## src/rtl/adc_lane_align.sv

```systemverilog
// adc_lane_align: one shared trainer for NCH ADC lanes. Each lane's delay line is swept for the
// widest stable-data eye, parked at the eye centre, then bitslipped until the training word appears.
module adc_lane_align #(
  parameter int NCH      = 8,
  parameter int WIDTH    = 12,
  parameter int TAPS     = 32,
  parameter int SETTLE   = 16,
  parameter int NCHECK   = 64,
  parameter int MIN_EYE  = 4,
  parameter int SLIP_MAX = 6,
  localparam int TW      = $clog2(TAPS)
) (
  input  logic                    clk,
  input  logic                    rst,
  input  logic                    start,
  input  logic [WIDTH-1:0]        pattern,
  input  logic [NCH*WIDTH-1:0]    des_data,
  output logic [NCH-1:0]          dly_rst,
  output logic [NCH-1:0]          dly_ce,
  output logic                    dly_inc,
  output logic [NCH-1:0]          bitslip,
  output logic                    busy,
  output logic                    done,
  output logic [NCH-1:0]          ch_ok,
  output logic [NCH-1:0]          ch_fail,
  output logic [NCH*TW-1:0]       tap_out,
  output logic [NCH*(TW+1)-1:0]   eye_len,
  output logic [3:0]              state_dbg
);

  localparam int LW   = (NCH > 1) ? $clog2(NCH) : 1;
  localparam int CMAX = (SETTLE > NCHECK) ? SETTLE : NCHECK;
  localparam int CW   = $clog2(CMAX + 1);
  localparam int SW   = $clog2(SLIP_MAX + 1);

  typedef enum logic [3:0] {
    S_IDLE  = 4'd0,
    S_SEL   = 4'd1,
    S_WAIT  = 4'd2,
    S_CHECK = 4'd3,
    S_STEP  = 4'd4,
    S_EVAL  = 4'd5,
    S_CRST  = 4'd6,
    S_CINC  = 4'd7,
    S_SWAIT = 4'd8,
    S_SCHK  = 4'd9,
    S_SLIP  = 4'd10,
    S_NEXT  = 4'd11,
    S_FIN   = 4'd12
  } state_t;

  state_t            state, state_n;
  logic [LW-1:0]     lane;
  logic [TW-1:0]     tap, center, cinc_cnt, res_tap, best_start, run_start, ext_start;
  logic [TW:0]       run_len, best_len, ext_len;
  logic              run_open, mismatch, cinc_ph, res_ok, res_fail;
  logic [CW-1:0]     cnt;
  logic [SW-1:0]     slips;
  logic [WIDTH-1:0]  ref_word, lane_word;
  logic [NCH-1:0]    lane_oh;

  logic last_tap, settle_done, check_done, cinc_done, last_lane, pat_match, eye_ok;
  logic good, run_close;
  logic [NCH-1:0] dly_rst_d, dly_ce_d, bitslip_d;
  logic busy_d, done_d;

  assign state_dbg = state;

  always_comb begin
    lane_word   = des_data[lane*WIDTH +: WIDTH];
    lane_oh     = '0;
    lane_oh[lane] = 1'b1;
    last_tap    = (tap == TW'(TAPS - 1));
    settle_done = (cnt == CW'(SETTLE - 1));
    check_done  = (cnt == CW'(NCHECK));
    cinc_done   = (cinc_cnt == center);
    last_lane   = (lane == LW'(NCH - 1));
    pat_match   = (lane_word == pattern);
    eye_ok      = (best_len >= (TW+1)'(MIN_EYE));
  end

  // Run tracker: a good tap extends (or opens) the run; a bad tap or the last tap closes it.
  always_comb begin
    good      = !mismatch;
    ext_len   = good ? (run_open ? run_len + 1'b1 : (TW+1)'(1)) : run_len;
    ext_start = (good && !run_open) ? tap : run_start;
    run_close = (run_open && !good) || (good && last_tap);
  end

  always_ff @(posedge clk) begin
    if (rst) state <= S_IDLE;
    else     state <= state_n;
  end

  always_comb begin
    state_n = state;
    case (state)
      S_IDLE:  if (start) state_n = S_SEL;
      S_SEL:   state_n = S_WAIT;
      S_WAIT:  if (settle_done) state_n = S_CHECK;
      S_CHECK: if (check_done) state_n = S_STEP;
      S_STEP:  state_n = last_tap ? S_EVAL : S_WAIT;
      S_EVAL:  state_n = eye_ok ? S_CRST : S_NEXT;
      S_CRST:  state_n = S_CINC;
      S_CINC:  if (cinc_done) state_n = S_SWAIT;
      S_SWAIT: if (settle_done) state_n = S_SCHK;
      S_SCHK: begin
        if (pat_match || (slips >= SW'(SLIP_MAX))) state_n = S_NEXT;
        else                                       state_n = S_SLIP;
      end
      S_SLIP:  state_n = S_SWAIT;
      S_NEXT:  state_n = last_lane ? S_FIN : S_SEL;
      S_FIN:   state_n = S_IDLE;
      default: state_n = S_IDLE;
    endcase
  end

  // Next values of the registered strobes; only the active lane's bit is ever set.
  always_comb begin
    dly_rst_d = '0;
    dly_ce_d  = '0;
    bitslip_d = '0;
    done_d    = (state == S_FIN);
    busy_d    = (state_n != S_IDLE);
    case (state)
      S_SEL, S_CRST: dly_rst_d = lane_oh;
      S_STEP:        if (!last_tap) dly_ce_d = lane_oh;
      S_CINC:        if (!cinc_done && !cinc_ph) dly_ce_d = lane_oh;
      S_SLIP:        bitslip_d = lane_oh;
      default:       ;
    endcase
  end

  always_ff @(posedge clk) begin
    if (rst) begin
      dly_rst    <= '0;
      dly_ce     <= '0;
      dly_inc    <= 1'b1;
      bitslip    <= '0;
      busy       <= 1'b0;
      done       <= 1'b0;
      ch_ok      <= '0;
      ch_fail    <= '0;
      tap_out    <= '0;
      eye_len    <= '0;
      lane       <= '0;
      tap        <= '0;
      center     <= '0;
      cinc_cnt   <= '0;
      cinc_ph    <= 1'b0;
      res_tap    <= '0;
      res_ok     <= 1'b0;
      res_fail   <= 1'b0;
      best_start <= '0;
      best_len   <= '0;
      run_start  <= '0;
      run_len    <= '0;
      run_open   <= 1'b0;
      mismatch   <= 1'b0;
      cnt        <= '0;
      slips      <= '0;
      ref_word   <= '0;
    end else begin
      dly_rst <= dly_rst_d;
      dly_ce  <= dly_ce_d;
      dly_inc <= 1'b1;
      bitslip <= bitslip_d;
      busy    <= busy_d;
      done    <= done_d;
      case (state)
        S_IDLE: begin
          if (start) begin
            ch_ok   <= '0;
            ch_fail <= '0;
            tap_out <= '0;
            eye_len <= '0;
            lane    <= '0;
          end
        end
        S_SEL: begin
          tap        <= '0;
          cnt        <= '0;
          run_open   <= 1'b0;
          run_len    <= '0;
          run_start  <= '0;
          best_len   <= '0;
          best_start <= '0;
          res_ok     <= 1'b0;
          res_fail   <= 1'b0;
          res_tap    <= '0;
        end
        S_WAIT, S_SWAIT: cnt <= settle_done ? '0 : cnt + 1'b1;
        S_CHECK: begin
          cnt <= cnt + 1'b1;
          // First cycle captures the reference; the next NCHECK samples must all equal it.
          if (cnt == '0) begin
            ref_word <= lane_word;
            mismatch <= 1'b0;
          end else if (lane_word != ref_word) begin
            mismatch <= 1'b1;
          end
        end
        S_STEP: begin
          cnt <= '0;
          if (!last_tap) tap <= tap + 1'b1;
          if (run_close) begin
            run_open <= 1'b0;
            // Strictly longer only, so the earliest of equal-length eyes is kept.
            if (ext_len > best_len) begin
              best_len   <= ext_len;
              best_start <= ext_start;
            end
          end else if (good) begin
            run_open  <= 1'b1;
            run_len   <= ext_len;
            run_start <= ext_start;
          end
        end
        S_EVAL: begin
          if (eye_ok) begin
            center  <= TW'(best_start + ((best_len - 1'b1) >> 1));
            res_tap <= TW'(best_start + ((best_len - 1'b1) >> 1));
          end else begin
            res_fail <= 1'b1;
            res_tap  <= '0;
          end
        end
        S_CRST: begin
          cinc_cnt <= '0;
          cinc_ph  <= 1'b0;
        end
        S_CINC: begin
          if (cinc_done) begin
            cnt   <= '0;
            slips <= '0;
          end else begin
            cinc_ph <= ~cinc_ph;
            if (!cinc_ph) cinc_cnt <= cinc_cnt + 1'b1;
          end
        end
        S_SCHK: begin
          if (pat_match)                      res_ok   <= 1'b1;
          else if (slips >= SW'(SLIP_MAX))    res_fail <= 1'b1;
        end
        S_SLIP: begin
          slips <= slips + 1'b1;
          cnt   <= '0;
        end
        S_NEXT: begin
          ch_ok[lane]                     <= res_ok;
          ch_fail[lane]                   <= res_fail;
          tap_out[lane*TW +: TW]          <= res_tap;
          eye_len[lane*(TW+1) +: (TW+1)]  <= best_len;
          if (!last_lane) lane <= lane + 1'b1;
        end
        default: ;
      endcase
    end
  end

endmodule

```

## config.mk

```make
export PLATFORM = asap7
export DESIGN_NAME = adc_lane_align
export DESIGN_NICKNAME = d
export VERILOG_FILES = /design/src/rtl/adc_lane_align.sv
export SDC_FILE = /design/constraint.sdc
export NUM_CORES = 1
export LEC_CHECK = 0
export BUFFER_PORTS_ARGS = -buffer_cell BUFx2_ASAP7_75t_R
export CORE_ASPECT_RATIO = 0.6
export CORE_MARGIN = 0.75
export CORE_UTILIZATION = 30
export CORNER = BC
export CTS_CLUSTER_DIAMETER = 5
export DETAILED_ROUTE_END_ITERATION = 16
export GPL_TIMING_DRIVEN = 0
export PLACE_DENSITY = 0.47
export SYNTH_ARGS = -nofsm -noshare
export SYNTH_HDL_FRONTEND = slang
export SYNTH_SLANG_ARGS = --single-unit
```

## constraint.sdc

```tcl
# times in ps, capacitances in fF
create_clock -name clk -period 450 [get_ports clk]
set_input_delay 67.5 -clock clk [delete_from_list [all_inputs] [get_ports clk]]
set_output_delay 67.5 -clock clk [all_outputs]
set_load 3 [all_outputs]
```

[Yosys cells after proc, flatten, opt, wreduce, memory -nomap -nowiden]
Cells that the tools add are included.
Storage, ports and cells
  register bits after elaboration: 206
  output and inout port bits: 135
  logic and storage cells: 199
Operators by class
  $add $sub $neg: 10
  multiply operators: 3
  $lt $le $gt $ge: 5
  eq/ne operators: 34
  shifts and indexed selects: 5
  muxes and demuxes: 69
  bitwise gates (word level): 3
  reduce and logical (&&, ||, !) cells: 43
Operators with widths (count)
  one-hot mux 48 bit (2 select lines): 1
  variable part select 96 x 8 -> 12 bit: 1
  one-hot mux 40 bit (2 select lines): 1
  negator 6 -> 34 bit: 2
  one-hot mux 5 bit (2 select lines): 5
  bitwise mux 48 bit: 1
  two-way mux 48 bit: 1
  one-hot mux 4 bit (12 select lines): 1
  one-hot mux 8 bit (2 select lines): 3
  variable shift 6 x 34 -> 48 bit (first input constant): 1
  variable part select 6 x 34 -> 48 bit: 1
  two-way mux 5 bit: 9
  bitwise mux 40 bit: 1
  two-way mux 40 bit: 1
  variable shift 5 x 34 -> 40 bit (first input constant): 1
  variable part select 5 x 34 -> 40 bit: 1
  two-way mux 6 bit: 6
  two-way mux 4 bit: 7
  inequality test 2 bit (second input constant): 14
  one-hot mux 7 bit (4 select lines): 1
  two-way mux 8 bit: 3
  one-hot mux 6 bit (2 select lines): 2
  == test 4 bit (second input constant): 5
  AND reduction 2 bit: 10
  45 further kinds: 93

[Longest topological paths before layout]
Gate-level depths: netlist (run 1).
  word-level depth: 7
  depth in mapped cells: 13

[Worst setup path before layout (run 1)]
No wires, ideal clock.
  kind: flip-flop to flip-flop
  start point: register best_len[0]
  end point: register center[4]
  setup time: 11.6 ps
  arrival: 302.9 ps
  required time: 438.4 ps
  slack: 135.5 ps
  cell stages (with the launch flop): 14
  path buffers: 1
  clock period less this slack: 314.5 ps
  cell sequence: DFFHQNx1 BUFx2 XOR2x2 OR2x2 FAx1 INVx1 FAx1 FAx1 XOR2x2 XNOR2x2 XNOR2x2 NAND2x1 OA21x2 NOR2x1
On the way
  longest elaborated chain between the ends: 2
RTL lines
  start: declaration: line 55  | logic [TW:0] run_len, best_len, ext_len;
  start signal: assignment: line 210  | best_len <= ext_len;
  subtractor 6 x 1 -> 6 bit / >= comparator 6 x 3 -> 1 bit (equally long branches): line 221, 79
  adder 5 bit / AND reduction 2 bit (equally long branches)
  end signal: assignment: line 221  | center <= TW'(best_start + ((best_len - 1'b1) >> 1));
  end: declaration: line 54  | logic [TW-1:0] tap, center, cinc_cnt, res_tap, best_start, run_start, ext_start;
Several ways; a longest one is shown, not always the timed one.
A chain may end at the register's enable or synchronous reset.

[Worst setup path after layout (run 1)]
Ends and elaborated chain as after synthesis.

==> summary.log, run 1 <==
INFO  worst_setup_path critical_path.slowest_cell=DFFHQNx1_ASAP7_75t_R
INFO  synthesis      synth_flop_cell=DFFHQNx1_ASAP7_75t_R
INFO  worst_setup_path critical_path_peak_fanout=10
INFO  cts            hold_buffers=0
INFO  synthesis      synth-compound-area-share=24.5%
INFO  power_and_ir_drop power_density=9860mW/mm2
INFO  worst_setup_path critical-path-max-stage-delay=52ps
INFO  grt            largest_net_degree_at_the_start_of_global_routing=22
INFO  drt            m2Wirelength=2360um
INFO  cts            cts-resized-gates=0
INFO  sta            setup_repair_after_global_routing_missed_its_margin=false
INFO  placement      hpwl=3690um
INFO  grt            grt_first_pass_wirelength=6970um
INFO  worst_setup_path timing.rr.end=center[4]
INFO  sta            relSlewSlack=75.5%
INFO  cts            worst_skew_pair.late_latency=74ps
INFO  final_layout   antennaDiodeCount=0
INFO  synthesis      synth_area_leader_cell=DFFHQNx1_ASAP7_75t_R
INFO  floorplanning  initial_utilization=30.3%
INFO  sta            maxSlewViolCount=0
INFO  cts            post-cts-setup-buffers=0
INFO  synthesis      synthAdderAreaFrac=0.380%
INFO  drt            wirelength=4800um
INFO  synthesis      synthXorXnorAreaFrac=3.98%
INFO  worst_setup_path criticalPathCategory=flip-flop to flip-flop
INFO  drt            final_antenna_net_count=0
INFO  drt            wl_m4=380um
INFO  synthesis      synth_top_cell_area_share=37.3%
INFO  final_layout   layout.cells.non_filler=1758
INFO  cts            clock_sinks=206
INFO  sta            tightest_pin_transition=78.4ps
INFO  sta            final.setup_skew=9.56ps
INFO  power_and_ir_drop power.static_leakage=0.131uW
INFO  placement      gp_routability_congestion=0.563
INFO  grt            first_global_vias=11800
INFO  cts            cts.reportedPaths.clkPinSlew=9ps
INFO  min_path       worst_hold_path.num_cells=4
INFO  synthesis      synth.ff_latch_count=206
INFO  worst_setup_path regToRegStartpoint=best_len[0]
INFO  cts            tritoncts=built
INFO  sta            hold_violations=0
INFO  power_and_ir_drop report.power.total=1950uW
INFO  power_and_ir_drop irDropWorstVdd=3.83mV
INFO  worst_setup_path crit_required=513ps
INFO  drt            wl_m3=1900um
INFO  synthesis      synthesis.yosys.warnings=1
INFO  synthesis      netlist-cell-type-count=36
INFO  floorplanning  die-width=31.4um
INFO  sta            holdWs=28.3ps
INFO  flow_run       maxCapViolations=0
INFO  final_layout   drive_above_1_share=44.1%
INFO  drt            route.detailed.vias_per_inst=7.33
INFO  min_path       holdCritStartpoint=rst
INFO  worst_setup_path path_cells=BUFx2, XOR2x2, OR2x2, FAx1, INVx1, FAx1, FAx1, XOR2x2, XNOR2x2, XNOR2x2, NAND2x1, OA21x2, NOR2x1
INFO  run_status     run_status=complete, no violations
INFO  synthesis      synthSimpleGateAreaFrac=23.8%
INFO  worst_setup_path timing.critical_path.to_type=flip-flop
INFO  placement      numPortBuffers=243
INFO  synthesis      synth_comb_area_leader=compound AO/OA/AOI/OAI gates
INFO  worst_setup_path cp.arrival=406ps
INFO  floorplanning  area_enclosed_by_the_die_boundary=611um2
INFO  synthesis      ys_seq_area_share=37.3%
INFO  synthesis      synthTopCellsByArea=DFFHQNx1_ASAP7_75t_R 37%, OAI22x1_ASAP7_75t_R 8.9%, AND2x2_ASAP7_75t_R 7.7%
INFO  cts            cts_inserted_buffers=28
INFO  drt            drt_first_iter_violations=314
INFO  drt            vias=12900
INFO  synthesis      synth_cells=1298
INFO  drt            first_pass_iters=4
INFO  worst_setup_path r2r.worst_path.cells=13
INFO  worst_setup_path nature_of_the_critical_path_startpoint=flip-flop
INFO  min_path       min-delay-path-class=primary input to flip-flop
INFO  floorplanning  io-pin-count=246
INFO  floorplanning  die_height=19.4um
INFO  floorplanning  core_region_area=532um2
INFO  sta            period_minus_slack=343ps
INFO  cts            htree_levels=1
INFO  synthesis      netlist_area=161um2
INFO  sta            setup_viol_count_final=0
INFO  worst_setup_path setup.reg_to_reg.worst_slack=107ps
INFO  min_path       hold_path_end=best_start[1]
INFO  drt            remaining_drc_errors=0
INFO  final_layout   net_total_in_the_final_layout=1685
INFO  synthesis      async_reset_ff_share=0%
INFO  cts            cts.root.buffer_cell=BUFx8_ASAP7_75t_R
INFO  final_layout   fin_util=37.2%
INFO  synthesis      post_synth.cell_area_avg=0.124um2
INFO  placement      dp.cells=1707
INFO  drt            drt-wirelength-per-cell=2.73um
INFO  final_layout   fillCellCount=2674
INFO  sta            final.period_utilization=76.2%
INFO  floorplanning  row_count=66
INFO  final_layout   area_growth=23.0%
INFO  cts            cts.path.max_buffers=3
INFO  sta            max_freq=2.92GHz
INFO  synthesis      synth_fp_nets=1412
INFO  grt            grt-ovfl-total=0
INFO  sta            finalSetupTns=0ps
INFO  grt            global_route_usage_sum=9.18%
INFO  worst_setup_path crit_path_frequent_cell=FAx1_ASAP7_75t_R
## registers in the layout, indices dropped and copies added (netlist names), 6 cells and up
name      count
eye_len      48
tap_out      40
ref_word     12
bitslip       8
ch_fail       8
ch_ok         8
dly_ce        8
dly_rst       8
cnt           7
best_len      6
run_len       6
## Yosys cell counts (7+ instances only)
cell	n
AO21x1_ASAP7_75t_R	70
OA211x2_ASAP7_75t_R	35
XNOR2x2_ASAP7_75t_R	21
INVx1_ASAP7_75t_R	196
AND2x2_ASAP7_75t_R	141
OAI21x1_ASAP7_75t_R	18
OR2x2_ASAP7_75t_R	30
AO221x1_ASAP7_75t_R	12
NOR2x1_ASAP7_75t_R	50
OR5x1_ASAP7_75t_R	12
NAND2x1_ASAP7_75t_R	62
OR4x1_ASAP7_75t_R	19
DFFHQNx1_ASAP7_75t_R	206
OA21x2_ASAP7_75t_R	48
OR3x1_ASAP7_75t_R	35
AO32x1_ASAP7_75t_R	7
AND3x1_ASAP7_75t_R	54
XOR2x2_ASAP7_75t_R	19
AOI21x1_ASAP7_75t_R	15
AND4x1_ASAP7_75t_R	13
BUFx2_ASAP7_75t_R	97
OAI22x1_ASAP7_75t_R	98
## cell type report
cell class	count	area, um2	area share, %
plain buffers	103	7.65	3.86
clock buffers	35	9.91	5.00
clock inverters	16	4.59	2.32
inverters	196	8.57	4.33
multi-input cells	792	84.7	42.8
flip-flops and latches	206	60.1	30.3
well taps	166	4.84	2.44
tie cells	1	0.0437	0.0221
repair buffers	243	17.7	8.94
## layer usage
metal  track usage [%]  part of all wire (%)  vias to the layer above
M2                25.4                    49                     7019
M1                   -                     -                     4889
M3                15.3                    40                      771
M6                   0                     0                        0
M7                   0                     0                        -
M4                2.49                   7.9                      209
M5                1.77                   3.5                        0
## report_power, final
part	internal [uW]	switching [uW]	total (uW)
clock	668	427	1100
sequential	699	2.16	701
combinational	67.0	90.5	158
total	1430	520	1950
## cell families after synthesis
family	after synthesis
simple gates	424
compound gates	325
buf+inv	299
flops	206
xor+xnor	40
fa+ha+maj	3
other cells	1
## cell usage in the layout (no fill, tap or decap), drive strengths merged, types with 5 or more instances in the layout
master and instances:
BUF 381, DFFHQN 206, INV 201, AND2 141, OAI22 98, AO21 70
NAND2 62, AND3 54, NOR2 50, OA21 48, OR3 35, OA211 35
OR2 30, XNOR2 21, XOR2 19, OR4 19, OAI21 18, AOI21 15
AND4 13, OR5 12, AO221 12, CKINVDC 11, AO32 7, AO222 5
AND5 5, AOI22 5
## critical path, delay by kind of cell (launching register included)
family	cells	cell delay (ps)
AOI/OAI and AO/OA	1	19
adders and majority gates	3	66
buffers and inverters	2	50
DFF	1	52
and+or+nand+nor	3	37
xor gates and xnor gates	4	107
## worst max path at each step
stage,startpoint,endpoint,slack (ps),depth (start not counted)
6_report,best_len[0],center[4],107,13
5_1_grt,best_len[0],center[4],96,13
4_1_cts,best_len[0],center[4],108,13
3_5_place_dp,best_len[0],center[4],107,13
3_3_place_gp,best_len[0],center[4],108,13
2_1_floorplan,best_len[0],center[4],136,13
## stage by stage
stage               setup WS (ps)  area, um2
finish                        107        198
global route                 96.1        198
CTS                           108        198
detailed placement            107        184
global placement              108        184
floorplan                     136        161
No activity file was read; power rests on OpenSTA's default activity.
==> inputs of run 2 (changes only) <==
--- a/config.mk
+++ b/config.mk
@@ -5,6 +5,7 @@
 export SDC_FILE = /design/constraint.sdc
 export NUM_CORES = 1
 export LEC_CHECK = 0
+export ABC_AREA = 1
 export BUFFER_PORTS_ARGS = -buffer_cell BUFx2_ASAP7_75t_R
 export CORE_ASPECT_RATIO = 0.6
 export CORE_MARGIN = 0.75
@@ -13,7 +14,7 @@
 export CTS_CLUSTER_DIAMETER = 5
 export DETAILED_ROUTE_END_ITERATION = 16
 export GPL_TIMING_DRIVEN = 0
-export PLACE_DENSITY = 0.47
+export PLACE_DENSITY = 0.49
 export SYNTH_ARGS = -nofsm -noshare
 export SYNTH_HDL_FRONTEND = slang
 export SYNTH_SLANG_ARGS = --single-unit
==> constraint.sdc (replaced) <==
# times in ps, capacitances in fF
create_clock -name clk -period 300 [get_ports clk]
set_input_delay 45 -clock clk [delete_from_list [all_inputs] [get_ports clk]]
set_output_delay 45 -clock clk [all_outputs]
set_load 3 [all_outputs]
==> run 2 against run 1 <==
  * Cell count is 9.8% higher
  * Sequential power is 53% higher
  * Clock skew is 1.8 ps lower
  * Synthesized area is 9.4% higher
  * Synthesized cell count is 13% higher
  * Final area is 6.2% higher
  * Highest routed layer unchanged
  * Worst hold slack worse by 21 ps
==> summary.log, run 2 <==
INFO  final_layout   net_total_in_the_final_layout=1854
INFO  sta            setup_viol_count_final=0
INFO  placement      gp_routability_congestion=0.549
INFO  synthesis      synthesis.yosys.warnings=1
INFO  synthesis      synth_cells=1470
INFO  cts            cts-resized-gates=0
INFO  worst_setup_path nature_of_the_critical_path_startpoint=flip-flop
INFO  synthesis      yosysMostFrequentCell=INVx1_ASAP7_75t_R
INFO  worst_setup_path r2r.worst_path.cells=12
INFO  drt            wl_m3=2110um
INFO  worst_setup_path timing.critical_path.to_type=flip-flop
INFO  floorplanning  die-width=32.8um
INFO  grt            largest_net_degree_at_the_start_of_global_routing=16
INFO  sta            max_freq=3.46GHz
INFO  final_layout   largest_registers=eye_len (48), tap_out (40), ref_word (12)
INFO  floorplanning  io-pin-count=246
INFO  final_layout   drive_above_1_share=37.3%
INFO  min_path       hold_path_end=tap[1]
INFO  cts            worst_skew_pair.late_latency=71ps
INFO  min_path       holdCritStartpoint=rst
INFO  worst_setup_path regToRegStartpoint=best_len[1]
INFO  synthesis      synth_top_cell_area_share=34.1%
INFO  worst_setup_path criticalPathCategory=flip-flop to flip-flop
INFO  final_layout   layout_common_cells=306 x BUFx2_ASAP7_75t_R, 232 x INVx1_ASAP7_75t_R, 206 x DFFHQNx1_ASAP7_75t_R
INFO  drt            m2Wirelength=2300um
INFO  final_layout   layout.cells.non_filler=1931
INFO  synthesis      synth_area_leader_cell=DFFHQNx1_ASAP7_75t_R
INFO  drt            drt-wirelength-per-cell=2.58um
INFO  sta            setup_repair_after_global_routing_missed_its_margin=false
INFO  final_layout   area_growth=19.4%
INFO  placement      hpwl=3950um
INFO  sta            relSlewSlack=79.4%
INFO  flow_run       maxCapViolations=0
INFO  cts            tritoncts=built
INFO  drt            first_pass_iters=4
INFO  run_status     run_status=complete, no violations
INFO  placement      numPortBuffers=243
INFO  power_and_ir_drop power_density=13500mW/mm2
INFO  synthesis      netlist-cell-type-count=40
INFO  power_and_ir_drop irDropWorstVdd=4.15mV
INFO  sta            holdWs=6.86ps
INFO  worst_setup_path timing.rr.end=res_tap[4]
INFO  final_layout   fillCellCount=2921
INFO  sta            maxSlewViolCount=0
INFO  sta            final.period_utilization=96.4%
INFO  grt            global_route_usage_sum=8.89%
INFO  grt            grt_first_pass_wirelength=7290um
INFO  drt            route.detailed.vias_per_inst=7.25
INFO  sta            finalSetupTns=0ps
INFO  cts            cts_inserted_buffers=24
INFO  sta            tightest_pin_transition=65.9ps
INFO  min_path       worst_hold_path.num_cells=3
INFO  cts            clock_sinks=206
INFO  drt            final_antenna_net_count=0
INFO  synthesis      synth.ff_latch_count=206
INFO  synthesis      async_reset_ff_share=0%
INFO  grt            first_global_vias=12900
INFO  floorplanning  die_height=20.3um
INFO  synthesis      synth_comb_area_leader=simple AND/OR/NAND/NOR gates
INFO  synthesis      ys_seq_area_share=34.1%
INFO  cts            cts.path.max_buffers=3
INFO  cts            post-cts-setup-buffers=0
INFO  final_layout   antennaDiodeCount=0
INFO  final_layout   registers.top_by_ff_count=eye_len
INFO  cts            cts.root.buffer_cell=BUFx8_ASAP7_75t_R
INFO  worst_setup_path critical_path_peak_fanout=7
INFO  drt            remaining_drc_errors=0
INFO  worst_setup_path cp.arrival=345ps
INFO  cts            cts.reportedPaths.clkPinSlew=10ps
INFO  final_layout   flip_flop_count_of_the_largest_register_all_copies_and_words_added=48
INFO  final_layout   layout_commonest_cell=BUFx2_ASAP7_75t_R
INFO  drt            wirelength=4990um
INFO  floorplanning  core_region_area=582um2
INFO  floorplanning  area_enclosed_by_the_die_boundary=665um2
INFO  floorplanning  initial_utilization=30.3%
INFO  synthesis      netlist_area=176um2
INFO  synthesis      synthXorXnorAreaFrac=3.56%
INFO  drt            wl_m4=349um
INFO  synthesis      synthTopCellsByArea=DFFHQNx1_ASAP7_75t_R 34%, NAND2x1_ASAP7_75t_R 8.7%, AND2x2_ASAP7_75t_R 8.1%
INFO  drt            vias=14000
INFO  synthesis      synthAdderAreaFrac=0.347%
INFO  drt            drt_first_iter_violations=234
INFO  power_and_ir_drop power.static_leakage=0.143uW
INFO  synthesis      synth.cells.most_frequent=232 x INVx1_ASAP7_75t_R, 206 x DFFHQNx1_ASAP7_75t_R, 175 x NAND2x1_ASAP7_75t_R
INFO  floorplanning  row_count=69
INFO  synthesis      synth_flop_cell=DFFHQNx1_ASAP7_75t_R
INFO  sta            hold_violations=0
INFO  grt            grt-ovfl-total=0
INFO  sta            period_minus_slack=289ps
INFO  synthesis      post_synth.cell_area_avg=0.120um2
INFO  placement      dp.cells=1886
INFO  sta            final.setup_skew=7.72ps
INFO  worst_setup_path crit_required=356ps
INFO  synthesis      synth_fp_nets=1584
INFO  worst_setup_path setup.reg_to_reg.worst_slack=11ps
INFO  min_path       min-delay-path-class=primary input to flip-flop
INFO  synthesis      synth-compound-area-share=23.9%
INFO  cts            htree_levels=1
INFO  drt            top_layer_used=M5
INFO  synthesis      synthSimpleGateAreaFrac=27.4%
run 2: per-stage QoR:
step                utilization, %  total power (uW)  setup WS (ps)  instance area (um2)
floorplan                        -              1400           24.4                  176
detailed placement            34.2              1480           13.1                  199
global placement              34.2              1480           14.7                  199
global route                  36.1              2900           1.12                  210
finish                        36.1              2830           10.9                  210
CTS                           36.1              2850           8.98                  210
run 2: cell type report:
class | instances | area [um2] | area share [%]
clock inverter | 13 | 2.74 | 1.30
tie | 1 | 0.0437 | 0.0208
sequential | 206 | 60.1 | 28.6
clock buffer | 31 | 8.54 | 4.06
tap | 173 | 5.04 | 2.40
buffer | 87 | 7.76 | 3.69
multi-input combinational | 930 | 97.3 | 46.3
timing repair buffer | 244 | 17.8 | 8.46
inverter | 246 | 11.1 | 5.26
run 2: logic make-up (layout without fill, tap and decap cells):
family / after synthesis / count (layout)
xor gates and xnor gates: 39 / 39
adders and majority gates: 3 / 3
and+or+nand+nor: 515 / 515
AOI/OAI and AO/OA: 373 / 373
buffers and inverters: 333 / 621
DFF: 206 / 206
other: 1 / 1
run 2: worst max-delay path by stage:
stage	start	to	slack, ps
global route	best_len[1]	res_tap[4]	1
global placement	best_len[1]	res_tap[4]	15
finish	best_len[1]	res_tap[4]	11
floorplan	best_len[1]	center[4]	24
detailed placement	best_len[1]	res_tap[4]	13
CTS	best_len[1]	res_tap[4]	9
run 2: worst max-delay path, cell delays in order, from the launching register on:
cell and delay, ps:
DFFHQNx1_ASAP7_75t_R 35, BUFx2_ASAP7_75t_R 24, XOR2x2_ASAP7_75t_R 31, OR2x2_ASAP7_75t_R 16
FAx1_ASAP7_75t_R 14, INVx1_ASAP7_75t_R 14, FAx1_ASAP7_75t_R 20, FAx1_ASAP7_75t_R 22
XOR2x2_ASAP7_75t_R 30, XOR2x2_ASAP7_75t_R 25, OAI21x1_ASAP7_75t_R 7, AO21x1_ASAP7_75t_R 22
AOI21x1_ASAP7_75t_R 10
run 2: report_power, final:
group / switching [uW] / internal, uW / total, uW
logic: 235 / 152 / 387
clock network: 541 / 840 / 1380
registers: 9.40 / 1060 / 1070
total: 786 / 2050 / 2830
run 2: layer usage:
metal | vias up | track usage [%]
M4 | 233 | 1.99
M2 | 7714 | 23.5
M3 | 729 | 15.8
M6 | 0 | 0
M7 | - | 0
M1 | 5316 | -
M5 | 0 | 2.23
run 2: repair_timing:
| action | 4_1_cts | 5_1_grt |
|---|---|---|
| hold buffers | 1 | 0 |
| hold endpoints to repair | 2 | 0 |
| setup endpoints to repair | 0 | 1 |
